<file path="config.mk">
export PLATFORM = ihp-sg13g2
export DESIGN_NAME = ls_quad_access
export DESIGN_NICKNAME = d
export VERILOG_FILES = /design/src/rtl/spu_ls_pkg.sv /design/src/rtl/ls_quad_access.sv
export SDC_FILE = /design/constraint.sdc
export NUM_CORES = 1
export LEC_CHECK = 0
export ABC_AREA = 1
export ABC_CLOCK_PERIOD_IN_PS = 1370
export BUFFER_PORTS_ARGS = -buffer_cell sg13g2_buf_1
export CAP_MARGIN = 0
export CORE_ASPECT_RATIO = 1.25
export CORE_MARGIN = 20
export CORE_UTILIZATION = 60
export DETAILED_ROUTE_END_ITERATION = 8
export GPL_TIMING_DRIVEN = 1
export HOLD_SLACK_MARGIN = 0.05
export PLACE_DENSITY_LB_ADDON = 0.12
export SLEW_MARGIN = 10
export SYNTH_ARGS = -nofsm -noshare
export SYNTH_HDL_FRONTEND = slang
export SYNTH_SLANG_ARGS = --single-unit
</file>
<file path="constraint.sdc">
create_clock -name clk -period 1.37 [get_ports clk]
set_input_delay 0.137 -clock clk [delete_from_list [all_inputs] [get_ports clk]]
set_output_delay 0.137 -clock clk [all_outputs]
set_load 0.01 [all_outputs]
</file>
<file path="src/rtl/spu_ls_pkg.sv">
// Shared constants for the SPU local-storage quadword sequencer:
// FSM state encoding, quadword geometry and the default LS address width.
package spu_ls_pkg;

  // FSM state encoding
  localparam logic [1:0] S_IDLE = 2'd0;
  localparam logic [1:0] S_XFER = 2'd1;
  localparam logic [1:0] S_DONE = 2'd2;

  // Quadword geometry: 16 bytes moved as four 32-bit beats
  localparam int QW_BYTES = 16;
  localparam int BEATS    = 4;
  localparam int QW_LSB   = $clog2(QW_BYTES);
  localparam int BEAT_W   = $clog2(BEATS);

  // Default LS size: 16KB byte-addressed
  localparam int LS_ABITS_DEF = 14;

endpackage : spu_ls_pkg

</file>
<file path="src/rtl/ls_quad_access.sv">
// Quadword load/store sequencer. One accepted 128-bit request becomes four
// back-to-back 32-bit accesses on the LS memory port, most significant word
// first. Loads are staged and published to rdata only when all four beats
// have landed, so rdata always holds a complete quadword.
module ls_quad_access
  import spu_ls_pkg::*;
#(
  parameter int WIDTH    = 32,
  parameter int QWIDTH   = 128,
  parameter int LS_ABITS = LS_ABITS_DEF
) (
  input  logic              clk,
  input  logic              reset,
  input  logic              req,
  input  logic              we,
  input  logic [WIDTH-1:0]  lsaddr,
  input  logic [QWIDTH-1:0] wdata,
  output logic              ready,
  output logic              done,
  output logic [QWIDTH-1:0] rdata,
  output logic              memwrite,
  output logic [WIDTH-1:0]  adr,
  output logic [WIDTH-1:0]  writedata,
  input  logic [WIDTH-1:0]  memdata
);

  localparam logic [BEAT_W-1:0] LAST_BEAT = BEAT_W'(BEATS - 1);

  logic [1:0]             state_q, state_d;
  logic [BEAT_W-1:0]      beat_q, beat_d;
  logic [LS_ABITS-1:0]    base_q;
  logic                   we_q;
  logic [QWIDTH-1:0]      wdata_q;
  logic [QWIDTH-WIDTH-1:0] stage_q;   // first three load words, shifted in
  logic [QWIDTH-1:0]      rdata_q;

  logic                   in_xfer;
  logic                   accept;
  logic                   last_beat;
  logic [BEAT_W-1:0]      wsel;       // word index within quadword, 0 = LSW
  logic [LS_ABITS-1:0]    word_adr;

  // Address bits outside the LS window and inside the quadword are don't-care
  logic unused_lsaddr;
  assign unused_lsaddr = ^{lsaddr[WIDTH-1:LS_ABITS], lsaddr[QW_LSB-1:0]};

  assign in_xfer   = (state_q == S_XFER);
  assign ready     = !in_xfer;
  assign done      = (state_q == S_DONE);
  assign accept    = req && ready;
  assign last_beat = (beat_q == LAST_BEAT);
  assign wsel      = LAST_BEAT - beat_q;
  assign word_adr  = base_q + LS_ABITS'({beat_q, 2'b00});
  assign rdata     = rdata_q;

  // Memory port: purely from registered state; write gated by reset so a
  // transfer interrupted by reset never commits a word on the reset edge
  always_comb begin
    memwrite  = 1'b0;
    adr       = '0;
    writedata = '0;
    if (in_xfer) begin
      memwrite  = we_q && !reset;
      adr       = WIDTH'(word_adr);
      writedata = wdata_q[wsel*WIDTH +: WIDTH];
    end
  end

  // Next state and beat counter
  always_comb begin
    state_d = state_q;
    beat_d  = beat_q;
    case (state_q)
      S_IDLE, S_DONE: begin
        beat_d  = '0;
        state_d = req ? S_XFER : S_IDLE;
      end
      S_XFER: begin
        if (last_beat) begin
          state_d = S_DONE;
          beat_d  = '0;
        end else begin
          beat_d  = beat_q + 1'b1;
        end
      end
      default: begin
        state_d = S_IDLE;
        beat_d  = '0;
      end
    endcase
  end

  // Control state registers
  always_ff @(posedge clk) begin
    if (reset) begin
      state_q <= S_IDLE;
      beat_q  <= '0;
    end else begin
      state_q <= state_d;
      beat_q  <= beat_d;
    end
  end

  // Request capture, load staging and publication of completed loads
  always_ff @(posedge clk) begin
    if (reset) begin
      base_q  <= '0;
      we_q    <= 1'b0;
      wdata_q <= '0;
      stage_q <= '0;
      rdata_q <= '0;
    end else begin
      if (accept) begin
        base_q  <= {lsaddr[LS_ABITS-1:QW_LSB], {QW_LSB{1'b0}}};
        we_q    <= we;
        wdata_q <= wdata;
      end
      if (in_xfer && !we_q) begin
        if (last_beat)
          rdata_q <= {stage_q, memdata};
        else
          stage_q <= {stage_q[QWIDTH-2*WIDTH-1:0], memdata};
      end
    end
  end

endmodule : ls_quad_access

</file>
# Yosys cells after proc, flatten, opt, wreduce, memory -nomap -nowiden
# Index checks and enable logic that the tools add are counted.
totals:
  reg_bits: 367
  latch_bits: 0
  ram_bits: 0
  mem_bits_ro: 0
  output_inout_bits: 195
  memories: 0
op_classes:
  n_addsub: 3
  mul: 0
  div: 0
  n_lt_le_gt_ge: 0
  eq_ne: 4
  shifts: 1
  muxes: 6
  bitwise: 2
  n_reduce_logical: 11
ops:
  columns: ["operator", "count"]
  rows:
  - ["$shiftx A128 B8 Y32", 1]
  - ["$mux W32", 1]
  - ["$add A14 B4 Y14", 1]
  - ["$mux W14", 1]
  - ["$eq A2 B2 Y1 const B", 2]
  - ["$pmux W2 S2", 1]
  - ["$reduce_and A2 Y1", 2]
  - ["$logic_and A1 B1 Y1", 3]
  - ["$logic_not A1 Y1", 3]
  - ["$reduce_or A3 Y1", 1]
  - ["$add A2 B1 Y2 const B", 1]
  - ["$eq A2 B1 Y1 const B", 1]
  - ["$logic_not A2 Y1", 1]
  - ["$mux W1", 2]
  - ["$mux W2", 1]
  - ["$ne A2 B1 Y1 const B", 1]
  - ["$not A1 Y1", 2]
  - ["$reduce_or A2 Y1", 1]
  - ["$sub A2 B2 Y2 const A", 1]

# Depth between registers and ports, before layout
# Gate-level depths: netlist (run 1).
depth:
  word_depth: 3
  mapped_depth: 9

# Worst setup path before layout (run 1)
# No wires, ideal clock.
synth_timing:
  kind: "reg2out"
  start: "register beat_q[1]"
  end: "output port writedata[14]"
  arrival_ns: 0.795
  required_time_ns: 1.233
  slack_ns: 0.438
  path_stages_with_launch: 9
  path_cell_list: "dfrbpq_1 buf_8 nand2_2 buf_8 buf_8 buf_2 o21ai_1 nor2_1 nor2_1"
synth_between:
  elab_chain_len: 3
synth_rtl:
  columns: ["element", "line", "source"]
  rows:
  - ["start: declaration", "ls_quad_access.sv:30", "logic [BEAT_W-1:0] beat_q, beat_d;"]
  - ["start signal: assignment", "ls_quad_access.sv:100", "beat_q <= beat_d;"]
  - ["$sub A2 B2 Y2", "ls_quad_access.sv:52", "assign wsel = LAST_BEAT - beat_q;"]
  - ["$shiftx A128 B8 Y32", "ls_quad_access.sv:65", "writedata = wdata_q[wsel*WIDTH +: WIDTH];"]
  - ["$mux W32", "ls_quad_access.sv:62", "if (in_xfer) begin"]
  - ["end: declaration", "ls_quad_access.sv:23", "output logic [WIDTH-1:0] writedata,"]
# Every way passes these cells.

# Worst setup path after layout (run 1)
layout_timing:
  start: "register beat_q[1]"
  end: "output port writedata[4]"
# The elaborated chain is that of the path after synthesis.

==> run metrics, run 1 <==
status=complete, but fails checks; failing checks=negative setup slack; Lkg Pwr=1070 nW; Hold Fails Final Rpt=0; die span in x=254 um; H-tree depth=3; slowest cell delay on critical path=200 ps; Max Buffers Root-to-Sink=3; data required time of the worst path=1230 ps; vias per cell=5.56; Critical Path Fanout Max=8; MaxCap Viol Count=0; routed length per instance=26.3 um; 1st-pass router iterations=5; clk_skew=9.14 ps; DRC viols=0; initial antenna violation count=0; DRT iter0 DRCs=1,308; critical path type=flip-flop to primary output; CP Capture Type=primary output; RSZ-0062 raised after global routing=yes; CTS Root Cell=buf_8; clock-pin transition on the worst setup and hold timing paths=30 ps; TritonCTS clock tree=done; CORE AREA=0.0566 sq mm; top cell type's share of synthesized area=0.522; fin nets=3,542; DP Area=0.0396 sq mm; Yosys cell types=24; Max Clk Rate=691 MHz; Area Growth Syn to Fin=31.0%; Placer Congestion=0.617; Synth warnings=1; sw frac=0.180; PD cells=594 mW/mm^2; synthesized cell area=0.0344 sq mm; Setup violations, final=15; TAP cells=0; Comb power frac=0.105; Crit path max-delay family=buffers and inverters; DIE HEIGHT=308 um; max-fanout violation count=0; Cell Chain, Critical Path=buf_4, buf_4, buf_4, nor3_1, nor2_2, nor2_2, buf_2; Syn Area/Cell=15.0 sq um; Worst Path Buf+Inv=4; die area=0.0783 sq mm; worst hold path class=primary input to flip-flop; largest area contributor in the netlist=dfrbpq_1; pin count of the biggest net entering global routing=9; worst slew pin tran=251 ps; GR Overflow Total=0; ant diodes=0; Post-DP HPWL=61,400 um; IO Pins=391; minimum clock period=1450 ps; Area contributors post-synth=dfrbpq_1, nand2_1, nor2b_1, nand3_1, a21oi_1; post-route setup slack=-77.7 ps; sequential fraction of design power=0.574; row cnt=70; vias in the first global route=18,100; global-route wire length before repair=129,000 um; Startpoint Class=flip-flop; Total Wirelength=88,000 um; starting density of the core=0.608; pre-CTS setup slack=14.5 ps; Final Non-Filler Cells=3,347; sequential fraction of the synthesis area=0.522; Worst path most repeated cell=buf_4; Net Sw Power=4.83 mW; Period Utilization, post-route=1.06; Final Instance Area=0.0451 sq mm; Tot GR Track Use=0.142; clk sinks=367; number of port buffers=348; slowest cell on the critical path=dfrbpq_2; Slew headroom=0.900; Internal Power=22.0 mW; Placed Instances=3,135; Cells after Synth=2,292; number of buffers created by CTS=55; Critical Path AT=1310 ps; Final ANT Viol Nets=0; peak supply drop=0.0319 V; total power=26.8 mW; later-pin clock latency in the skew report=330 ps; Slew Limit Fails=0; routed via count=18,600; clock network fraction of total power=0.321; share of cells above drive strength 1=0.0771; #FFs+latches synth=367
[cells by family (layout without fill, tap and decap cells)]
kind of cell | count (synthesis) | count (layout) | synth area share
AOI/OAI and AO/OA | 172 | 172 | 0.0453
buffers and inverters | 358 | 1028 | 0.105
DFF | 367 | 367 | 0.522
other | 2 | 387 | 0.000421
and+or+nand+nor | 1393 | 1393 | 0.327
[final cells by class]
class,instances,area [sq um]
inverter,166,936
clock buffer,57,2390
sequential,367,18000
multi-input combinational,1565,13100
tie,387,2810
fill,2158,11500
timing repair buffer,804,7870
clock inverter,1,5.44
[Yosys cell counts, drive strengths merged]
| cell type | count |
|---|---|
| nand2 | 635 |
| dfrbpq | 367 |
| nor2b | 236 |
| nand3 | 226 |
| buf | 192 |
| inv | 166 |
| a21oi | 140 |
| nor2 | 133 |
| nand2b | 128 |
| nor3 | 34 |
| o21ai | 32 |
| and3 | 1 |
| tiehi | 1 |
| tielo | 1 |
[repair_timing]
action	4_1_cts	5_1_grt
pin swaps	7	30
resized for setup	83	101
setup buffers	5	10
gates cloned	0	0
setup endpoints to repair	42	167
hold endpoints to repair	140	0
hold buffers	140	0
[sequential cells by signal, indices dropped and copies added (netlist names)]
register	flops
stage_q	96
state_q	2
beat_q	2
base_q	10
wdata_q	128
rdata	128
we_q	1
[power groups by stage]
stage | sequential [mW] | clock (mW) | combinational [mW]
after detailed placement | 15.5 | 0 | 2.27
after CTS | 15.4 | 8.63 | 2.58
after global routing | 15.4 | 9.01 | 3.06
after global placement | 15.5 | 0 | 2.21
after floorplan | 15.4 | 0 | 1.73
final | 15.4 | 8.60 | 2.81
[routing by layer]
layer / up-vias / wire [um] / part of all wire / track usage
Metal2: 8382 / 46100 / 0.52 / 0.381
Metal1: 9126 / - / - / -
Metal4: 24 / 8210 / 0.093 / 0.0155
Metal5: - / 205 / 0.0023 / 0.000351
Metal3: 1071 / 33600 / 0.38 / 0.194
[tightest hold or removal path: cells and delay by family]
| family | cells | cell delay [ps] |
|---|---|---|
| and+or+nand+nor | 3 | 150 |
| buffers and inverters | 2 | 90 |
[final timing paths]
path	endpoint	slack, ps	cells after the start	start
setup / recovery	writedata[4]	-80	7	beat_q[1]
hold / removal	stage_q[16]	90	5	memdata[16]
hold reg to reg	base_q[7]	300	2	base_q[7]
setup reg to reg	stage_q[77]	0	8	beat_q[1]
[cells in the final DEF (no fill, tap or decap), drive strengths merged]
master and n:
nand2b 128, o21ai 32, buf 721, nand2 635, and3 1, tiehi 367
nand3 226, nor2 133, tielo 20, dfrbpq 367, nor2b 236, dlygate4sd3 140
inv 167, a21oi 140, nor3 34
[per-stage QoR]
stage / util / hold slack [ps] / setup TNS [ps]
after CTS: 0.787 / 57.9 / -156
after global routing: 0.796 / 68.2 / -7000
final: 0.796 / 88.2 / -336
after floorplan: - / 246 / 0
after global placement: 0.698 / 283 / 0
after detailed placement: 0.698 / 290 / 0
No activity file was read; power rests on OpenSTA's default activity.
==> run 2: changes to the inputs <==
CORE_UTILIZATION = 40   (was 60)
==> run 2 against run 1 <==
Net effect:
- die area rose by 42%
- utilization down 26 points
- flip-flop and latch count stayed put
- largest cell class unchanged
- cell area up 0.71%
- cell count about the same
- critical path depth grew 1
- global-route usage fell by 5.2 points
- sequential share of layout area is 0.28 points lower
- non-clock buffer count rose by 2
- worst setup slack better by 53 ps
- the flow still finishes with violations (negative setup slack)
- register-to-register slack better by 70 ps
==> run metrics, run 2 (same netlist as run 1, synthesis figures left out) <==
vias per cell=4.90 (-12%); Total Wirelength=77,800 um (-12%); DIE HEIGHT=368 um (+20%); Multi-input gate area=0.0130 sq mm (-0.91%); Final ANT Viol Nets=0 (unchanged); vias in the first global route=17,600 (-3.0%); Metal3 WL=37,700 um (+12%); Top Metal Used=Metal4; TAP cells=0 (unchanged); post-route setup slack=-24.6 ps (+53.2 ps); failing checks=negative setup slack; die area=0.111 sq mm (+42%); ant diodes=0 (unchanged); worst hold path depth=3 (-2); status=complete, but fails checks; Slew headroom=0.923 (+0.0226); most common cell after layout, fill and taps aside=nand2_1; fin nets=3,544 (+0.056%); global-route wire length before repair=119,000 um (-8.0%); Reg area=0.0180 sq mm (unchanged); later-pin clock latency in the skew report=280 ps (-50 ps); Lkg Pwr=2750 nW (+160%); IO Pins=391 (unchanged); minimum clock period=1390 ps (-53.2 ps); MaxCap Viol Count=0 (unchanged); CP Capture Type=primary output; data required time of the worst path=1230 ps (about the same); die span in x=302 um (+19%); Startpoint Class=flip-flop; CTS Root Cell=buf_16; H-tree depth=3 (unchanged); starting density of the core=0.404 (-0.204); number of buffers created by CTS=55 (unchanged); worst hold path class=primary input to flip-flop; FF-to-FF path depth=10 (+2); Metal4 WL=1330 um (-84%); initial antenna violation count=0 (unchanged); Hold Fails Final Rpt=0 (unchanged); row cnt=86 (+23%); Placer Congestion=0.606 (-1.8%); DRT iter0 DRCs=559 (-57%); RSZ-0062 raised after global routing=yes; routed length per instance=23.2 um (-12%); DRT Metal2 WL=38,800 um (-16%); Tot GR Track Use=0.0901 (-0.0518); GR Overflow Total=0 (unchanged); TritonCTS clock tree=done; peak supply drop=0.0217 V (-32%); Max Buffers Root-to-Sink=3 (unchanged); clk sinks=367 (unchanged); critical path type=flip-flop to primary output; CORE AREA=0.0852 sq mm (+50%); fillers=4,871 (+130%); Period Utilization, post-route=1.02 (-0.0388); Setup violations, final=3 (-12); worst slew pin tran=194 ps (-56.7 ps); 1st-pass router iterations=4 (-1); Critical Path Fanout Max=5 (-3); Post-Route Utilization=0.533 (-0.263); Critical Path AT=1260 ps (-50 ps); max-fanout violation count=0 (unchanged); share of cells above drive strength 1=0.0851 (+0.00802); number of port buffers=348 (unchanged); Placed Instances=3,145 (+0.32%); Post-DP HPWL=61,600 um (+0.41%); PD cells=602 mW/mm^2 (+1.3%); Area Growth Syn to Fin=31.9%; Final Non-Filler Cells=3,349 (+0.060%); clock-pin transition on the worst setup and hold timing paths=20 ps (about the same); Max Clk Rate=717 MHz (+3.8%); pin count of the biggest net entering global routing=9 (unchanged); clk_skew=4.00 ps (-5.14 ps); Slew Limit Fails=0 (unchanged); most frequent cells in the layout=nand2_1, buf_1, tiehi; DRC viols=0 (unchanged); routed via count=16,400 (-12%)
-- run 2: area by class of cell --
class,instances,share of cell area
inverters,166,0.0206
clock inverters,1,0.000120
flip-flops and latches,367,0.396
tie cells,387,0.0618
repair buffers,806,0.179
clock buffers,57,0.0569
multi-input cells,1565,0.286
-- run 2: worst paths after layout --
check	from	endpoint	slack, ps
hold / removal	wdata[39]	wdata_q[39]	90
setup / recovery	beat_q[1]	writedata[31]	-20
hold reg to reg	base_q[9]	base_q[9]	290
setup reg to reg	beat_q[1]	stage_q[1]	70
-- run 2: timing repair --
action,4_1_cts,5_1_grt
pin swaps,6,21
resized for setup,56,108
hold buffers,132,0
setup endpoints to repair,96,87
setup buffers,5,10
hold endpoints to repair,132,0
-- run 2: critical path, stage by stage, from the launching register on --
cell      delay (ps)
dfrbpq_2         210
buf_1             90
nand2_2           90
buf_8            110
buf_8             80
o21ai_1          150
nor2_2            90
nor2_2            60
buf_2             90
-- run 2: stage by stage --
stage | hold slack [ps] | power (mW) | setup WS, ps | setup TNS (ps) | instance area, sq um
after global routing | 53.6 | 28.3 | -121 | -2360 | 45400
after CTS | 50.5 | 27.4 | -29.4 | -154 | 44900
final | 90.4 | 27.3 | -24.6 | -26.9 | 45400
after global placement | 288 | 17.8 | 10.1 | 0 | 39900
after floorplan | 246 | 17.2 | 438 | 0 | 37200
after detailed placement | 289 | 17.8 | -53.1 | -965 | 39900
-- run 2: power breakdown --
part / switching (mW) / internal, mW / total (mW)
clock: 3.20 / 6.05 / 9.25
sequential: 0.129 / 15.2 / 15.4
combinational: 1.45 / 1.25 / 2.71
-- run 2: per-layer routing --
| layer | GRT usage | up-vias |
|---|---|---|
| Metal2 | 0.206 | 7112 |
| Metal5 | 0 | - |
| Metal1 | - | 9131 |
| Metal4 | 0.00191 | 0 |
| Metal3 | 0.157 | 167 |
==> run 3: changes to the inputs <==
--- a/config.mk
+++ b/config.mk
@@ -17,4 +17,5 @@
 export HOLD_SLACK_MARGIN = 0.05
 export PLACE_DENSITY_LB_ADDON = 0.12
+export REMOVE_ABC_BUFFERS = 1
 export SLEW_MARGIN = 10
 export SYNTH_ARGS = -nofsm -noshare
==> constraint.sdc (replaced) <==
create_clock -name clk -period 1.37 [get_ports clk]
set_input_delay 0.274 -clock clk [delete_from_list [all_inputs] [get_ports clk]]
set_output_delay 0.274 -clock clk [all_outputs]
set_load 0.01 [all_outputs]
==> run 3 against run 2 <==
Net effect:
- the run still ends with negative setup slack unresolved
- critical path depth up 1
- worst setup slack worse by 93 ps
- sequential power about the same
- routed wire length down 4.0%
- utilization down 1.9 points
- cell count down 4.0%
- count of clock-buffer cells in the layout unchanged
==> run metrics, run 3 (same netlist as run 1, synthesis figures left out) <==
status=complete, but fails checks; failing checks=negative setup slack; total power=27.1 mW (-0.69%); 1st-pass router iterations=4 (unchanged); most frequent cells in the layout=nand2_1, buf_1, tiehi; CP Capture Type=primary output; fin nets=3,410 (-3.8%); data required time of the worst path=1100 ps (-130 ps); TAP cells=0 (unchanged); clk_skew=6.44 ps (+2.43 ps); Lkg Pwr=2800 nW (+1.8%); Critical Path Fanout Max=8 (+3); Final ANT Viol Nets=0 (unchanged); ant diodes=0 (unchanged); Comb power frac=0.092 (-0.007); TritonCTS clock tree=done; share of cells above drive strength 1=0.107 (+0.0216); clk sinks=367 (unchanged); RSZ-0062 raised after global routing=yes; vias in the first global route=17,100 (-2.8%); post-route setup slack=-117 ps (-92.8 ps); Slew headroom=0.918 (-0.00440); Setup violations, final=31 (+28); MaxCap Viol Count=0 (unchanged); routed length per instance=23.2 um (about the same); Max Buffers Root-to-Sink=3 (unchanged); Placer Congestion=0.595 (-1.7%); pin count of the biggest net entering global routing=9 (unchanged); H-tree depth=3 (unchanged); Internal Power=22.4 mW (-0.83%); Total Wirelength=74,700 um (-4.0%); later-pin clock latency in the skew report=290 ps (about the same); die area=0.111 sq mm (unchanged); sequential fraction of design power=0.566 (+0.004); number of buffers created by CTS=55 (unchanged); minimum clock period=1490 ps (+92.8 ps); sw frac=0.176 (+0.00111); number of port buffers=348 (unchanged); IO Pins=391 (unchanged); Slew Limit Fails=0 (unchanged); die span in x=302 um (unchanged); clock-pin transition on the worst setup and hold timing paths=30 ps (about the same); starting density of the core=0.404 (unchanged); peak supply drop=0.0142 V (-35%); WHS=166 ps (+75.3 ps); row cnt=86 (unchanged); GR Overflow Total=0 (unchanged); vias per cell=4.90 (about the same); Post-Route Utilization=0.514 (-0.0194); Final Instance Area=0.0438 sq mm (-3.6%); Hold Fails Final Rpt=0 (unchanged); Post-DP HPWL=59,600 um (-3.3%); global-route wire length before repair=114,000 um (-3.7%); initial antenna violation count=0 (unchanged); worst slew pin tran=205 ps (+11.0 ps); DRT iter0 DRCs=528 (-5.5%); Startpoint Class=flip-flop; DP Area=0.0400 sq mm (+0.21%); worst hold path class=primary input to flip-flop; Max Clk Rate=672 MHz (-6.2%); CTS Root Cell=buf_16; Critical Path AT=1210 ps (-50 ps); Tot GR Track Use=0.0863 (-0.00383); PD cells=620 mW/mm^2 (+3.0%); most common cell after layout, fill and taps aside=nand2_1; critical path type=flip-flop to primary output; DRC viols=0 (unchanged); DIE HEIGHT=368 um (unchanged); Area Growth Syn to Fin=27.1%; routed via count=15,800 (-4.0%); clock network fraction of total power=0.342 (+0.004); Period Utilization, post-route=1.09 (+0.0678); Net Sw Power=4.78 mW (about the same); max-fanout violation count=0 (unchanged); CORE AREA=0.0852 sq mm (unchanged)
-- run 3: cell type report --
type                    instances  area (sq um)
clock inverters                 1          5.44
flip-flops and latches        367         18000
tie cells                     387          2810
repair buffers                672          6270
multi-input cells            1565         13200
clock buffers                  57          2590
fillers                      5111         41400
inverters                     166           943
-- run 3: path summary, 6_finish.rpt --
kind,slack [ps],to,cells after the start,startpoint
max,-120,writedata[22],9,beat_q[1]
min,170,wdata_q[65],3,wdata[65]
max reg2reg,110,rdata[115],10,beat_q[1]
min reg2reg,290,wdata_q[17],2,wdata_q[17]
-- run 3: timing repair --
action                                  4_1_cts  5_1_grt
endpoints found under the setup margin       91      147
setup buffers                                11        5
gates resized for setup                      78      152
hold buffers                                  0        0
pin swaps                                    17       42
-- run 3: power groups by stage --
stage | Sequential, mW | Clock (mW) | Combinational (mW)
after floorplan | 15.5 | 0 | 1.58
after global placement | 15.5 | 0 | 2.30
final | 15.4 | 9.27 | 2.50
after CTS | 15.4 | 9.42 | 2.38
after detailed placement | 15.5 | 0 | 2.33
after global routing | 15.4 | 9.80 | 2.82
-- run 3: routing by layer --
metal	part of all wire	wire [um]	global-route usage
Metal4	0.0082	614	0
Metal5	0	0	0
Metal3	0.51	37900	0.157
Metal2	0.49	36200	0.191
-- run 3: critical path: stages, from the launching register on --
cell and delay, ps:
dfrbpq_2 210, inv_4 30, nor2_2 100, buf_8 120
buf_16 80, nand2_1 40, o21ai_1 90, nor2_2 80
nor2_1 70, buf_2 100
-- run 3: through the flow --
step	cells	setup TNS [ps]	setup WS (ps)
final	3215	-1520	-117
after global routing	3215	-6110	-225
after CTS	3210	-3940	-161
after detailed placement	3141	-2840	-113
after global placement	3137	0	26.4
after floorplan	2485	-1307480	-4750
